File: config.mk
export PLATFORM = ihp-sg13g2
export DESIGN_NAME = comm_master_frm
export DESIGN_NICKNAME = d
export VERILOG_FILES = /design/src/rtl/comm_pkg.sv /design/src/rtl/comm_uart.sv /design/src/rtl/comm_master_frm.sv
export SDC_FILE = /design/constraint.sdc
export NUM_CORES = 1
export LEC_CHECK = 0
export ABC_AREA = 1
export BUFFER_PORTS_ARGS = -buffer_cell sg13g2_buf_2
export CORE_MARGIN = 20
export CORE_UTILIZATION = 60
export CTS_CLUSTER_SIZE = 8
export DETAILED_ROUTE_END_ITERATION = 6
export PLACE_DENSITY = 0.82
export SETUP_SLACK_MARGIN = 0.1
export SYNTH_ARGS = -nofsm -noshare
export SYNTH_HDL_FRONTEND = slang
export SYNTH_SLANG_ARGS = --single-unit
File: constraint.sdc
create_clock -name clk -period 3 [get_ports clk]
set_clock_uncertainty 0.05 [all_clocks]
set_input_delay 0.15 -clock clk [delete_from_list [all_inputs] [get_ports clk]]
set_output_delay 0.15 -clock clk [all_outputs]
set_load 0.02 [all_outputs]
File: src/rtl/comm_pkg.sv
// Shared types and sizing helpers for the command-link master and its UART.
package comm_pkg;

  typedef enum logic [2:0] {IDLE, LOAD, SEND, WAIT_TX, WAIT_RESP} state_t;

  localparam int CMD_W = 8;

  function automatic int frame_w(input int data_w);
    return CMD_W + data_w;
  endfunction

  function automatic int bytes_of(input int data_w);
    return data_w / 8 + 1;
  endfunction

endpackage

File: src/rtl/comm_uart.sv
// 8N1 UART transmitter and receiver sharing one baud divisor.
module comm_uart
  import comm_pkg::*;
#(
  parameter int BAUD_DIV = 2604
) (
  input  logic             clk,
  input  logic             rst_n,
  input  logic             trmt,
  input  logic [CMD_W-1:0] tx_data,
  output logic             tx_done,
  output logic             TX,
  input  logic             RX,
  output logic [CMD_W-1:0] rx_data,
  output logic             rx_rdy,
  input  logic             clr_rx_rdy
);

  localparam int BW = $clog2(BAUD_DIV);

  logic [9:0]    tx_sh;
  logic [BW-1:0] tx_cnt;
  logic [3:0]    tx_bits;
  logic          tx_act;

  assign TX = tx_sh[0];

  // Idle shift register is all ones so TX rests high and stop bits shift in free.
  always_ff @(posedge clk or negedge rst_n) begin
    if (!rst_n) begin
      tx_sh   <= '1;
      tx_cnt  <= '0;
      tx_bits <= '0;
      tx_act  <= 1'b0;
      tx_done <= 1'b0;
    end else begin
      tx_done <= 1'b0;
      if (trmt && !tx_act) begin
        tx_sh   <= {1'b1, tx_data, 1'b0};
        tx_cnt  <= '0;
        tx_bits <= '0;
        tx_act  <= 1'b1;
      end else if (tx_act) begin
        if (tx_cnt == BW'(BAUD_DIV - 1)) begin
          tx_cnt <= '0;
          tx_sh  <= {1'b1, tx_sh[9:1]};
          if (tx_bits == 4'd9) begin
            tx_act  <= 1'b0;
            tx_done <= 1'b1;
          end else begin
            tx_bits <= tx_bits + 4'd1;
          end
        end else begin
          tx_cnt <= tx_cnt + 1'b1;
        end
      end
    end
  end

  logic          rx_ff1, rx_s;
  logic [BW-1:0] rx_cnt;
  logic [3:0]    rx_bits;
  logic          rx_act;
  logic [7:0]    rx_sh;

  // rx_bits: 0 = validating start at mid-bit, 1..8 = data bits, 9 = stop bit.
  always_ff @(posedge clk or negedge rst_n) begin
    if (!rst_n) begin
      rx_ff1  <= 1'b1;
      rx_s    <= 1'b1;
      rx_cnt  <= '0;
      rx_bits <= '0;
      rx_act  <= 1'b0;
      rx_sh   <= '0;
      rx_data <= '0;
      rx_rdy  <= 1'b0;
    end else begin
      rx_ff1 <= RX;
      rx_s   <= rx_ff1;
      if (clr_rx_rdy) rx_rdy <= 1'b0;
      if (!rx_act) begin
        if (!rx_s) begin
          rx_act  <= 1'b1;
          rx_cnt  <= '0;
          rx_bits <= '0;
        end
      end else if (rx_bits == 4'd0) begin
        if (rx_cnt == BW'(BAUD_DIV / 2 - 1)) begin
          rx_cnt <= '0;
          if (rx_s) rx_act  <= 1'b0;
          else      rx_bits <= 4'd1;
        end else begin
          rx_cnt <= rx_cnt + 1'b1;
        end
      end else if (rx_cnt == BW'(BAUD_DIV - 1)) begin
        rx_cnt <= '0;
        if (rx_bits <= 4'd8) begin
          rx_sh   <= {rx_s, rx_sh[7:1]};
          rx_bits <= rx_bits + 4'd1;
        end else begin
          rx_act  <= 1'b0;
          rx_data <= rx_sh;
          rx_rdy  <= 1'b1;
        end
      end else begin
        rx_cnt <= rx_cnt + 1'b1;
      end
    end
  end

endmodule

File: src/rtl/comm_master_frm.sv
// Command-link master: sends {cmd, data} as UART bytes, waits for a one-byte reply, retries on timeout.
module comm_master_frm
  import comm_pkg::*;
#(
  parameter int DATA_W      = 16,
  parameter int BAUD_DIV    = 2604,
  parameter int TIMEOUT_CYC = 1048576,
  parameter int RETRIES     = 2
) (
  input  logic              clk,
  input  logic              rst_n,
  input  logic              snd_cmd,
  input  logic [7:0]        cmd,
  input  logic [DATA_W-1:0] data,
  input  logic              RX,
  output logic              TX,
  output logic              busy,
  output logic              frm_snt,
  output logic [7:0]        resp,
  output logic              resp_rdy,
  input  logic              clr_resp_rdy,
  output logic              timeout
);

  localparam int FW = frame_w(DATA_W);
  localparam int NB = bytes_of(DATA_W);
  localparam int TW = $clog2(TIMEOUT_CYC);
  localparam int RW = (RETRIES < 1) ? 1 : $clog2(RETRIES + 1);

  state_t        state, state_nxt;
  logic [FW-1:0] frame;
  logic [3:0]    idx;
  logic [RW-1:0] retry;
  logic [TW-1:0] tcnt;
  logic [7:0]    tx_data, rx_data;
  logic          trmt, tx_done, rx_rdy, clr_rx_rdy;
  logic          accept, inc_idx, inc_retry, set_to;

  comm_uart #(.BAUD_DIV(BAUD_DIV)) u_uart (
    .clk        (clk),
    .rst_n      (rst_n),
    .trmt       (trmt),
    .tx_data    (tx_data),
    .tx_done    (tx_done),
    .TX         (TX),
    .RX         (RX),
    .rx_data    (rx_data),
    .rx_rdy     (rx_rdy),
    .clr_rx_rdy (clr_rx_rdy)
  );

  // Every received byte is consumed immediately into resp.
  assign clr_rx_rdy = rx_rdy;
  assign busy       = (state != IDLE);

  // Byte 0 is the command, then the payload MSB byte first.
  always_comb begin
    tx_data = '0;
    for (int i = 0; i < NB; i++)
      if (idx == 4'(i)) tx_data = frame[FW - CMD_W * (i + 1) +: CMD_W];
  end

  always_ff @(posedge clk or negedge rst_n) begin
    if (!rst_n) state <= IDLE;
    else        state <= state_nxt;
  end

  always_comb begin
    state_nxt = state;
    accept    = 1'b0;
    trmt      = 1'b0;
    inc_idx   = 1'b0;
    inc_retry = 1'b0;
    set_to    = 1'b0;
    frm_snt   = 1'b0;
    case (state)
      IDLE: if (snd_cmd) begin
        accept    = 1'b1;
        state_nxt = LOAD;
      end
      LOAD: state_nxt = SEND;
      SEND: begin
        trmt      = 1'b1;
        state_nxt = WAIT_TX;
      end
      WAIT_TX: if (tx_done) begin
        if (idx < 4'(NB - 1)) begin
          inc_idx   = 1'b1;
          state_nxt = SEND;
        end else begin
          frm_snt   = 1'b1;
          state_nxt = WAIT_RESP;
        end
      end
      WAIT_RESP: begin
        if (rx_rdy) begin
          state_nxt = IDLE;
        end else if (tcnt == TW'(TIMEOUT_CYC - 1)) begin
          if (int'(retry) < RETRIES) begin
            inc_retry = 1'b1;
            state_nxt = LOAD;
          end else begin
            set_to    = 1'b1;
            state_nxt = IDLE;
          end
        end
      end
      default: state_nxt = IDLE;
    endcase
  end

  always_ff @(posedge clk or negedge rst_n) begin
    if (!rst_n) begin
      idx      <= '0;
      retry    <= '0;
      tcnt     <= '0;
      timeout  <= 1'b0;
      resp     <= '0;
      resp_rdy <= 1'b0;
    end else begin
      if (state == LOAD) idx <= '0;
      else if (inc_idx)  idx <= idx + 4'd1;
      if (accept)         retry <= '0;
      else if (inc_retry) retry <= retry + 1'b1;
      if (frm_snt)                 tcnt <= '0;
      else if (state == WAIT_RESP) tcnt <= tcnt + 1'b1;
      if (accept)      timeout <= 1'b0;
      else if (set_to) timeout <= 1'b1;
      if (rx_rdy) begin
        resp     <= rx_data;
        resp_rdy <= 1'b1;
      end else if (clr_resp_rdy) begin
        resp_rdy <= 1'b0;
      end
    end
  end

  // Frame holds across retries; only an accepted request reloads it.
  always_ff @(posedge clk) begin
    if (accept) frame <= {cmd, data};
  end

endmodule

After elaboration in Yosys (flattened, before gate mapping)
Index checks and enable logic that the tools add are counted.
{ "word_totals": {"regBits": 127, "latchBits": 0, "ramBits": 0, "rom_bits": 0, "in_bits": 29, "out_inout_bits": 13, "elab_cells": 149, "memories": 0} }
{ "op_classes": {"addsub": 7, "multipliers": 0, "div": 0, "n_lt_le_gt_ge": 3, "n_eq_ne": 20, "n_shift": 0, "mux": 77, "n_bitwise": 2, "n_reduce_logical": 19} }
{ "op_table": {"columns": ["operator", "n"], "rows": [
  ["$mux 12", 8],
  ["$mux 4", 13],
  ["$mux 1", 40],
  ["$mux 20", 2],
  ["$mux 10", 3],
  ["$add 12x1->12 const B", 2],
  ["$eq 12x12->1 const B", 2],
  ["$mux 8", 3],
  ["$add 20x1->20 const B", 1],
  ["$eq 20x20->1 const B", 1],
  ["$mux 3", 5],
  ["$pmux 3 s5", 1],
  ["$reduce_bool 2->1", 7],
  ["$add 4x1->4 const B", 3],
  ["$eq 12x11->1 const B", 1],
  ["$ne 3x3->1 const B", 3],
  ["$logic_not 4->1", 2],
  ["$reduce_and 4->1", 2],
  ["$eq 3x2->1 const B", 2],
  ["$ne 2x2->1 const B", 3],
  ["$reduce_and 3->1", 2],
  ["$reduce_and 5->1", 1],
  ["$eq 4x1->1 const B", 1],
  ["$eq 4x2->1 const B", 1],
  ["16 further kinds", 19]
]} }

Depth between registers and ports, before layout
Gate-level depths: netlist of the first run.
{ "logic_depth": {"depth_word": 7, "mapped_depth": 14, "ltp_nobuf": 14} }

Modules after synthesis
A second synthesis of the first run with hierarchy kept.
{ "hier_totals": {"cells_unflattened": 613, "hier_area_um2": 10545.0} }
{ "modules_own_cells": {"columns": ["module", "n_inst", "cells_per_inst", "area_per_inst_um2", "seq_area_each_um2"], "rows": [
  ["comm_uart", 1, 334, 5413.9, 3086.3],
  ["comm_master_frm", 1, 279, 5131.1, 3086.3]
]} }

Worst setup path before layout of the first run
OpenSTA, ideal clock, no wires.
{ "synth_path": {"path_type": "register to register", "from": "register state[1]", "to": "register tcnt[19]", "arrival_time_ns": 1.368, "required_time_ns": 2.832, "path_slack_ns": 1.464, "path_stages_with_launch": 11, "synth_period_minus_slack_ns": 1.536, "path_cell_list": "dfrbpq_1 > buf_16 > nor3_2 > nand4_1 > nor3_2 > nand4_1 > nor3_2 > nand3_1 > nand2_1 > nand2_2 > nor2b_2"} }
{ "synth_between": {"elab_chain_len": 3} }
{ "synth_rtl": {"columns": ["element", "line_no", "source"], "rows": [
  ["start, declared", "comm_master_frm.sv:30", "state_t state, state_nxt;"],
  ["start signal, assigned", "comm_master_frm.sv:65", "else state <= state_nxt;"],
  ["$eq 3x2->1", "comm_master_frm.sv:76", "case (state)"],
  ["$mux 1", "comm_master_frm.sv:76", null],
  ["$mux 20 or $reduce_bool 2->1 (tied branches)", null, null],
  ["end signal, assigned", "comm_master_frm.sv:126", "else if (state == WAIT_RESP) tcnt <= tcnt + 1'b1;"],
  ["end, declared", "comm_master_frm.sv:34", "logic [TW-1:0] tcnt;"]
]} }
Several ways; a longest one is shown, not always the timed one.
A chain may end at the register's enable or synchronous reset.

Final worst setup path of the first run
Same ends and word-level chain as after synthesis.

==> results of run 1 <==
## area by class of cell
class | count | area, um2 | share of cell area, %
sequential | 126 | 6170 | 50.1
tie | 24 | 174 | 1.41
clock buffer | 49 | 856 | 6.95
multi-input combinational | 372 | 3580 | 29.0
clock inverter | 2 | 10.9 | 0.0883
inverter | 89 | 486 | 3.94
timing repair buffer | 99 | 1050 | 8.51
## registers in the layout, summed over array words and instances, names as in the netlist, 2 cells and up
name,flops
u_uart.tx_bits,4
resp,8
tcnt,20
u_uart.rx_bits,4
retry,2
u_uart.tx_cnt,12
u_uart.tx_sh,9
idx,4
state,3
u_uart.rx_cnt,12
u_uart.rx_data,8
frame,24
u_uart.rx_sh,8
## power by group through the flow
stage	clock network, mW	registers [mW]	logic, mW
after floorplan	0	2.39	0.100
after global placement	0	2.39	0.148
after detailed placement	0	2.40	0.157
after CTS	1.28	2.37	0.180
after global routing	1.36	2.38	0.206
final	1.27	2.37	0.184
## worst max-delay path by stage
| stage | end | slack (ns) | start | depth (start not counted) |
|---|---|---|---|---|
| 2_1_floorplan | tcnt[19] | 1.46 | state[1] | 10 |
| 3_3_place_gp | tcnt[19] | 1.37 | state[1] | 9 |
| 3_5_place_dp | tcnt[19] | 1.29 | state[1] | 9 |
| 4_1_cts | tcnt[19] | 1.24 | state[1] | 9 |
| 5_1_grt | u_uart.rx_cnt[11] | 1.04 | u_uart.rx_cnt[0] | 14 |
| 6_report | tcnt[19] | 1.23 | state[1] | 9 |
## layout by cell type (no fill, tap or decap), types with 24 or more instances in the layout
master,n
dfrbpq_1,126
a21oi_1,27
buf_4,33
buf_1,29
nand2_1,62
tiehi,24
nor2_1,75
o21ai_1,45
mux2_1,33
nor3_1,30
dlygate4sd3_1,28
buf_2,42
inv_1,90
## cell families after synthesis
| logic type | Yosys count | synth area share [%] |
|---|---|---|
| multiplexers | 33 | 5.77 |
| AND/OR/NAND/NOR | 246 | 19.9 |
| flip-flops | 126 | 59.4 |
| XOR/XNOR | 1 | 0.140 |
| buffers and inverters | 103 | 6.03 |
| AO/OA/AOI/OAI | 92 | 8.66 |
| other | 1 | 0.0699 |
## worst register-to-register path, stage delays in order, from the launching register on
cell and delay [ns]:
dfrbpq_1 0.23, nor3_2 0.18, nand4_1 0.25, nor3_2 0.18, nand4_1 0.23, nor3_2 0.20, nand3_1 0.15, nand2_1 0.07
nand2_2 0.06, nor2b_2 0.06
## routing by layer
metal	GRT usage (%)	vias up	wire [um]	part of all wire [%]
Metal3	12.1	112	6960	40
Metal5	0	-	0	0
Metal2	22.2	2067	9870	57
Metal1	-	2399	-	-
Metal4	0	0	482	2.8
## stage by stage
stage                     instances  instance area (um2)  hold slack (ns)  setup slack (ns)
final                           761                12300            0.149              1.23
after floorplan                 625                10600            0.134              1.46
after global placement          682                11000            0.136              1.37
after detailed placement        682                11000            0.138              1.29
after CTS                       761                12300            0.139              1.24
after global routing            761                12300            0.129              1.04
## what timing repair did
action,4_1_cts,5_1_grt
hold buffers,28,0
endpoints found under the setup margin,0,0
gates resized for setup,0,0
endpoints found under the hold margin,31,0
==> run_results.csv, run 1 <==
group,metric,value,unit
routing,drc,0,
place,gp_congestion,0.465,
critical_path,cp_top_family,"simple AND/OR/NAND/NOR gates",
logic_synthesis,netlist_area,10400,um2
routing,wl,17.3,mm
cts,cts_sinks,126,
die,core-area,16800,um2
logic_synthesis,synth_flop_cell,"dfrbpq_1",
logic_synthesis,synth_commonest_cells,"126 x dfrbpq_1, 88 x inv_1, 75 x nor2_1, 62 x nand2_1, 45 x o21ai_1",
global_route,grt_pass1_vias,4725,
die,die_x,172,um
critical_path,slowest_stage,"nand4_1",
die,initial_core_util,61.7,%
cts,cts_setup_buffers,0,
die,die_area,29400,um2
critical_path,critPathRequiredTime,3.25,ns
logic_synthesis,yosys_warnings,1,
power_and_ir_drop,p_switching,0.609,mW
logic_synthesis,synth_top_area_share,59.4,%
sta,maxSlewViolCount,0,
routing,post_drt_wl_per_cell,22.7,um
global_route,grt_pass1_wl,28.5,mm
sta,period_needed,1.77,ns
sta,hold_viol,0,
power_and_ir_drop,combPwrFrac,4.8,%
cts,path_clk_slew,0.03,ns
logic_synthesis,seq_area_frac_synth,59.4,%
power_and_ir_drop,p_per_area,311,nW/um2
layout,filler_cell_count,696,
power_and_ir_drop,p_leak,368,nW
die,rows,34,
power_and_ir_drop,ir_drop,3.92,mV
routing,ant_nets,0,
critical_path,crit_type,"flop to flop",
global_route,antenna_found_initial,0,
critical_path,timing.rr.start,"state[1]",
cts,cts_buffer_depth,3,
layout,nets,790,
critical_path,rr_endpoint,"tcnt[19]",
sta,rsz0062_at_grt,"false",
routing,vias,4578,
power_and_ir_drop,seq_power_share,62.0,%
power_and_ir_drop,p_total,3.83,mW
logic_synthesis,yosysMostFrequentCell,"dfrbpq_1",
hold_path,holdCritStartpoint,"u_uart.rx_ff1",
critical_path,crit_path_start_kind,"flop",
routing,firstDrtPassIters,4,
sta,drv_fanout,1,
cts,clk_latency,0.43,ns
cts,cts_buffers,49,
critical_path,path_buf_inv,0,
sta,relSlewSlack,67.1,%
cts,cts_htree_levels,5,
layout,fin_util,73.2,%
sta,tns,0,ns
sta,max_freq,565,MHz
logic_synthesis,synth.distinct_cells,27,
layout,antenna_cells,0,
run_status,status,"complete, but fails checks",
cts,cts-root-buf,"buf_4",
run_status,violations,"fanout limit",
global_route,gr-total-overflow,0,
power_and_ir_drop,clockPowerShare,33.2,%
die,num_io_pins,42,
power_and_ir_drop,netSwitchingFraction,15.9,%
logic_synthesis,synth_top_area_cell,"dfrbpq_1",
critical_path,path_cells,"nor3_2 -> nand4_1 -> nor3_2 -> nand4_1 -> nor3_2 -> nand3_1 -> nand2_1 -> nand2_2 -> nor2b_2",
hold_path,min_path_cells,0,
sta,setup_violations,0,
hold_path,min_to,"u_uart.rx_s",
global_route,gr-usage-all-layers,8.27,%
critical_path,cp_common_cell,"nor3_2",
hold_path,hold_path_class,"flop to flop",
critical_path,reg2reg_depth,9,
sta,period_share,59.0,%
cts,cts_tree,"done",
logic_synthesis,syn_area_per_cell,17.2,um2
die,die_y,172,um
layout,area_growth,18.7,%
routing,drtIter0Drc,229,
critical_path,crit_path_max_fanout,7,
layout,drive_gt1_share,12.9,%
critical_path,cp-end-kind,"flop",
routing,vias_per_cell,6.02,
critical_path,worst_ep_arrival_time,2.02,ns
place,io_buffers,41,
sta,worst_slew_pin_slew,0.824,ns
logic_synthesis,ys_top_cells_by_area,"dfrbpq_1 59%, mux2_1 5.8%, nor2_1 5.2%",
die,taps,0,
power_and_ir_drop,p_int,3.22,mW
logic_synthesis,netlist_instances,602,
logic_synthesis,ys_ff_latch,126,
critical_path,slowest_delay,0.25,ns
flow_run,drv_cap,0,
global_route,grt_max_degree,17,
critical_path,r2r_slack,1.23,ns
place,hpwl,12.4,mm
No activity file was read; power rests on OpenSTA's default activity.
==> run 2: changes to the inputs <==
- ABC_AREA: 1 -> 0
- CORE_UTILIZATION: 60 -> 54
- PLACE_DENSITY: 0.82 -> 0.77
- clock period: 3 -> 1.4 ns (I/O delays scaled with it)
==> run 2 against run 1 <==
The run still ends with fanout limit unresolved. Setup slack got worse by 1.1 ns. Global-route usage is 0.28 points lower. First-iteration DRC count up 43%. Sequential power is 110% higher. Count of clock-buffer cells in the layout unchanged. Critical endpoint is now u_uart.tx_bits[2]. Largest cell class unchanged.
==> run_results.csv, run 2 <==
group,metric,value,unit
logic_synthesis,synth.distinct_cells,36,
power_and_ir_drop,p_leak,459,nW
cts,cts_buffer_depth,3,
sta,period_share,94.1,%
run_status,violations,"fanout limit",
layout,drive_gt1_share,20.5,%
logic_synthesis,netlist_area,10800,um2
cts,clk_latency,0.37,ns
layout,antenna_cells,0,
critical_path,crit_path_max_fanout,7,
cts,cts_tree,"done",
layout,multi_input_area,4170,um2
global_route,grt_pass1_vias,4644,
power_and_ir_drop,p_total,10.0,mW
routing,drtIter0Drc,328,
sta,drv_fanout,1,
layout,filler_cell_count,767,
critical_path,crit_path_start_kind,"flop",
sta,worst_slew_pin_slew,0.392,ns
power_and_ir_drop,p_switching,1.59,mW
place,gp_congestion,0.469,
sta,period_needed,1.32,ns
die,num_io_pins,42,
layout,area_growth,28.2,%
logic_synthesis,ys_ff_latch,126,
logic_synthesis,ys_top_cells_by_area,"dfrbpq_1 57%, mux2_1 9.7%, nor2_1 2.9%",
sta,setup_violations,0,
routing,vias,4768,
die,core-area,19200,um2
die,die_x,181,um
routing,post_drt_wl_per_cell,26.7,um
power_and_ir_drop,netSwitchingFraction,15.8,%
global_route,grt_max_degree,17,
layout,layout_commonest_cell,"dfrbpq_1",
sta,hold_viol,0,
die,rows,36,
die,die_y,181,um
sta,relSlewSlack,84.4,%
critical_path,cp-end-kind,"flop",
sta,rsz0062_at_grt,"true",
power_and_ir_drop,p_per_area,725,nW/um2
critical_path,cp_common_cell,"nand4_1",
sta,max_freq,759,MHz
cts,path_clk_slew,0.02,ns
layout,largest_register,"frame",
global_route,grt_pass1_wl,30.7,mm
critical_path,path_cells,"nand4_1 -> nor4_2 -> buf_2 -> buf_1 -> nand4_1 -> xor2_1 -> nor2_1",
critical_path,critPathRequiredTime,1.58,ns
critical_path,worst_ep_arrival_time,1.49,ns
layout,stdcell_area,13900,um2
global_route,antenna_found_initial,0,
cts,cts_sinks,126,
critical_path,crit_type,"flop to flop",
layout,nets,782,
die,initial_core_util,56.3,%
logic_synthesis,synth_top_area_cell,"dfrbpq_1",
power_and_ir_drop,ir_drop,8.70,mV
flow_run,drv_cap,0,
cts,cts_htree_levels,5,
layout,most-common-layout-cells,"115 x dfrbpq_1, 59 x buf_2, 58 x mux2_1",
layout,top_regs,"frame x24, tcnt x20",
die,die_area,32900,um2
layout,largest_register_ffs,24,
cts,cts_buffers,49,
logic_synthesis,yosysMostFrequentCell,"dfrbpq_1",
logic_synthesis,yosys_warnings,1,
cts,cts-root-buf,"buf_8",
routing,firstDrtPassIters,4,
layout,seq_area,6190,um2
run_status,status,"complete, but fails checks",
place,io_buffers,41,
routing,ant_nets,0,
routing,wl,20.1,mm
logic_synthesis,synth_top_area_share,57.1,%
routing,vias_per_cell,6.33,
routing,drc,0,
power_and_ir_drop,p_int,8.46,mW
logic_synthesis,synth_commonest_cells,"126 x dfrbpq_1, 58 x mux2_1, 43 x nor2_1, 39 x inv_1, 29 x nand3_1",
die,taps,0,
logic_synthesis,seq_area_frac_synth,57.1,%
critical_path,slowest_stage,"dfrbpq_2",
logic_synthesis,synth_flop_cell,"dfrbpq_1",
power_and_ir_drop,clockPowerShare,47.1,%
global_route,gr-usage-all-layers,7.99,%
sta,tns,0,ns
place,hpwl,12.6,mm
hold_path,hold_path_class,"input port to flop",
power_and_ir_drop,seq_power_share,49.5,%
logic_synthesis,syn_area_per_cell,19.5,um2
logic_synthesis,netlist_instances,555,
place,dpl_cell_area,11400,um2
critical_path,slowest_delay,0.22,ns
global_route,gr-total-overflow,0,
power_and_ir_drop,combPwrFrac,3.5,%
sta,maxSlewViolCount,0,
[run 2: timing repair]
action | 4_1_cts | 5_1_grt
hold buffers | 28 | 0
resized for setup | 7 | 31
cloned | 0 | 0
hold endpoints to repair | 32 | 0
pin swaps | 3 | 17
setup buffers | 8 | 27
endpoints found under the setup margin | 25 | 84
[run 2: path summary, 6_finish.rpt]
path | from | endpoint | slack, ns | cells after the start
worst max-delay path | u_uart.tx_act | u_uart.tx_bits[2] | 0.08 | 7
worst min-delay path | RX | u_uart.rx_ff1 | 0.14 | 3
worst max register to register | u_uart.tx_act | u_uart.tx_bits[2] | 0.08 | 7
worst min register to register | u_uart.rx_ff1 | u_uart.rx_s | 0.14 | 0
max in group asynchronous | rst_n | tcnt[11] | 0.58 | 4
min in group asynchronous | rst_n | u_uart.rx_data[7] | 0.30 | 2
[run 2: metrics by stage]
step           hold WS [ns]  util [%]  cells  worst slack, ns
6_report              0.137      72.1    753           0.0821
3_3_place_gp          0.133      59.6    639           0.0960
3_5_place_dp          0.140      59.6    639           0.0609
4_1_cts               0.130      70.3    726           0.0561
2_1_floorplan        0.0708         -    578            0.195
5_1_grt               0.136      72.1    753           0.0196
[run 2: power groups by stage]
stage	sequential, mW	clock (mW)	combinational (mW)
floorplan	4.99	0	0.180
global placement	5.00	0	0.268
detailed placement	5.00	0	0.280
CTS	4.96	4.74	0.333
global route	4.97	4.93	0.377
finish	4.97	4.73	0.349
[run 2: cells by family after synthesis]
family,count (synthesis),synth area share [%]
compound gates,73,6.71
flops,126,57.1
other cells,1,0.0672
xor+xnor,30,4.03
simple gates,198,17.6
buf+inv,68,4.58
mux,59,9.92
[run 2: cell type report]
type                            count  area share, %
Sequential cell                   126           44.7
Clock buffer                       49           10.9
Clock inverter                      2         0.0786
Inverter                           39           1.53
Timing Repair Buffer              153           11.5
Multi-Input combinational cell    360           30.1
Tie cell                           24           1.26
[run 2: per-layer routing]
metal	global-route usage, %	up-vias	routed length [um]
Metal1	-	2405	-
Metal2	22.3	2227	11600
Metal3	10.9	136	7680
Metal4	0.163	0	773
Metal5	0	-	0
[run 2: critical path: cells and delay by family (launching register included)]
family	cells	cell delay (ns)
buffers and inverters	2	0.21
AND/OR/NAND/NOR	4	0.56
XOR/XNOR	1	0.14
flip-flops	1	0.22
==> run 3: changes to the inputs <==
- SETUP_SLACK_MARGIN: 0.1 -> 0.4
==> run 3 against run 2 <==
The run still ends with fanout limit unresolved. Die area did not move. Power up 2.0%. Design area is 11% higher. Global-route usage increased by 1.2 points. Routed wire length is 34% higher. Non-clock buffer count grew 96. Sequential cell count did not move. Setup slack lost 0.030 ns. Clock power increased by 1%. Critical endpoint is now retry[0].
==> run_results.csv, run 3 (synthesis results as in run 2) <==
group,metric,value,unit
global_route,gr-total-overflow,0,
place,dpl_cell_area,11600,um2
global_route,antenna_found_initial,0,
critical_path,path_buf_inv,2,
layout,fin_util,80.4,%
die,core-area,19200,um2
layout,nets,878,
routing,drc,0,
die,die_y,181,um
sta,period_needed,1.35,ns
critical_path,crit_path_start_kind,"flop",
global_route,grt_pass1_wl,35.6,mm
sta,setup_violations,0,
cts,cts_tree,"done",
critical_path,cp_top_family,"simple AND/OR/NAND/NOR gates",
die,rows,36,
critical_path,cp-end-kind,"flop",
routing,vias,5716,
sta,rsz0062_at_grt,"true",
routing,drtIter0Drc,618,
critical_path,crit_path_max_fanout,6,
die,num_io_pins,42,
sta,hold_viol,0,
sta,drv_fanout,1,
power_and_ir_drop,p_leak,414,nW
critical_path,slowest_stage,"nor4_1",
power_and_ir_drop,netSwitchingFraction,16.5,%
layout,layout_commonest_cell,"buf_1",
layout,stdcell_area,15400,um2
run_status,violations,"fanout limit",
critical_path,cp.depth,7,
cts,path_clk_slew,0.02,ns
sta,maxSlewViolCount,0,
sta,worst_slew_pin_slew,0.317,ns
critical_path,reg2reg_depth,7,
die,initial_core_util,56.3,%
layout,seq_area,6230,um2
place,io_buffers,41,
cts,cts-root-buf,"buf_8",
critical_path,path_cells,"or2_1 -> buf_2 -> nor4_1 -> nand4_1 -> buf_2 -> xor2_1 -> nor2_1",
power_and_ir_drop,p_switching,1.69,mW
global_route,grt_max_degree,17,
routing,ant_nets,0,
die,taps,0,
cts,cts_htree_levels,5,
layout,top_regs,"frame x24, tcnt x20",
power_and_ir_drop,clockPowerShare,46.7,%
run_status,status,"complete, but fails checks",
die,die_x,181,um
layout,filler_cell_count,551,
global_route,gr-usage-all-layers,9.24,%
critical_path,worst_ep_arrival_time,1.53,ns
routing,wl,27.0,mm
routing,post_drt_wl_per_cell,31.7,um
sta,period_share,96.3,%
power_and_ir_drop,combPwrFrac,4.6,%
layout,largest_register,"frame",
critical_path,critPathRequiredTime,1.58,ns
hold_path,hold_path_class,"input port to flop",
global_route,grt_pass1_vias,5202,
sta,relSlewSlack,87.4,%
critical_path,cp_common_cell,"buf_2",
place,gp_congestion,0.500,
flow_run,drv_cap,0,
power_and_ir_drop,p_per_area,664,nW/um2
sta,max_freq,742,MHz
die,die_area,32900,um2
routing,vias_per_cell,6.72,
power_and_ir_drop,p_int,8.56,mW
place,hpwl,12.9,mm
hold_path,min_path_cells,3,
cts,clk_latency,0.36,ns
cts,cts_sinks,126,
critical_path,slowest_delay,0.26,ns
power_and_ir_drop,seq_power_share,48.8,%
layout,antenna_cells,0,
layout,area_growth,42.8,%
power_and_ir_drop,ir_drop,13.2,mV
layout,largest_register_ffs,24,
layout,multi_input_area,4460,um2
cts,cts_buffers,49,
critical_path,crit_type,"flop to flop",
cts,cts_buffer_depth,3,
layout,drive_gt1_share,33.1,%
layout,most-common-layout-cells,"108 x buf_1, 96 x dfrbpq_1, 81 x buf_2",
routing,firstDrtPassIters,5,
==> run 3: cell types whose count changed in the layout (fill, tap and decap cells not counted), sizes merged <==
cell,delta
buf,+98
==> run 3: power groups by stage <==
stage	Clock [mW]	Sequential (mW)	Combinational [mW]
6_report	4.78	5.00	0.469
3_3_place_gp	0	5.00	0.258
2_1_floorplan	0	4.99	0.196
3_5_place_dp	0	5.00	0.274
5_1_grt	4.96	5.00	0.495
4_1_cts	4.75	4.99	0.385
==> run 3: what timing repair did <==
item | 4_1_cts | 5_1_grt
hold endpoints to repair | 33 | 0
resized for setup | 97 | 63
setup buffers | 77 | 50
pin swaps | 59 | 44
hold buffers | 28 | 0
cloned | 0 | 0
setup endpoints to repair | 108 | 113
==> run 3: metal layers <==
layer / GRT usage [%] / wire [um] / vias to the layer above
Metal2: 25.8 / 14500 / 2709
Metal5: 0 / 49 / -
Metal3: 12.4 / 9650 / 388
Metal1: - / - / 2612
Metal4: 0.488 / 2750 / 7
==> run 3: metrics by stage <==
stage          TNS (ns)  worst slack, ns  hold slack, ns  power [mW]  std cells
2_1_floorplan         0            0.225          0.0708        5.19        578
3_3_place_gp          0            0.106           0.130        5.26        643
3_5_place_dp          0           0.0896           0.131        5.28        643
4_1_cts               0            0.184           0.108        10.1        801
5_1_grt        -0.00975         -0.00975          0.0987        10.4        851
6_report              0           0.0519           0.121        10.2        851
==> run 3: tightest hold or removal path, delay by kind of cell <==
kind / cells / cell delay (ns)
buf+inv: 3 / 0.43
==> run 3: layout make-up <==
| type | instances | share of cell area [%] |
|---|---|---|
| Inverter | 39 | 1.39 |
| Multi-Input combinational cell | 360 | 28.9 |
| Timing Repair Buffer | 249 | 18.3 |
| Sequential cell | 126 | 40.3 |
| Clock buffer | 51 | 9.84 |
| Tie cell | 24 | 1.13 |
| Clock inverter | 2 | 0.0705 |
==> run 3: worst paths after layout <==
| kind | startpoint | end | slack [ns] |
|---|---|---|---|
| worst max-delay path | state[0] | retry[0] | 0.05 |
| worst min-delay path | RX | u_uart.rx_ff1 | 0.12 |
| worst max register to register | state[0] | retry[0] | 0.05 |
| worst min register to register | u_uart.rx_ff1 | u_uart.rx_s | 0.14 |
| max in group asynchronous | rst_n | u_uart.tx_done | 0.54 |
| min in group asynchronous | rst_n | u_uart.rx_ff1 | 0.28 |
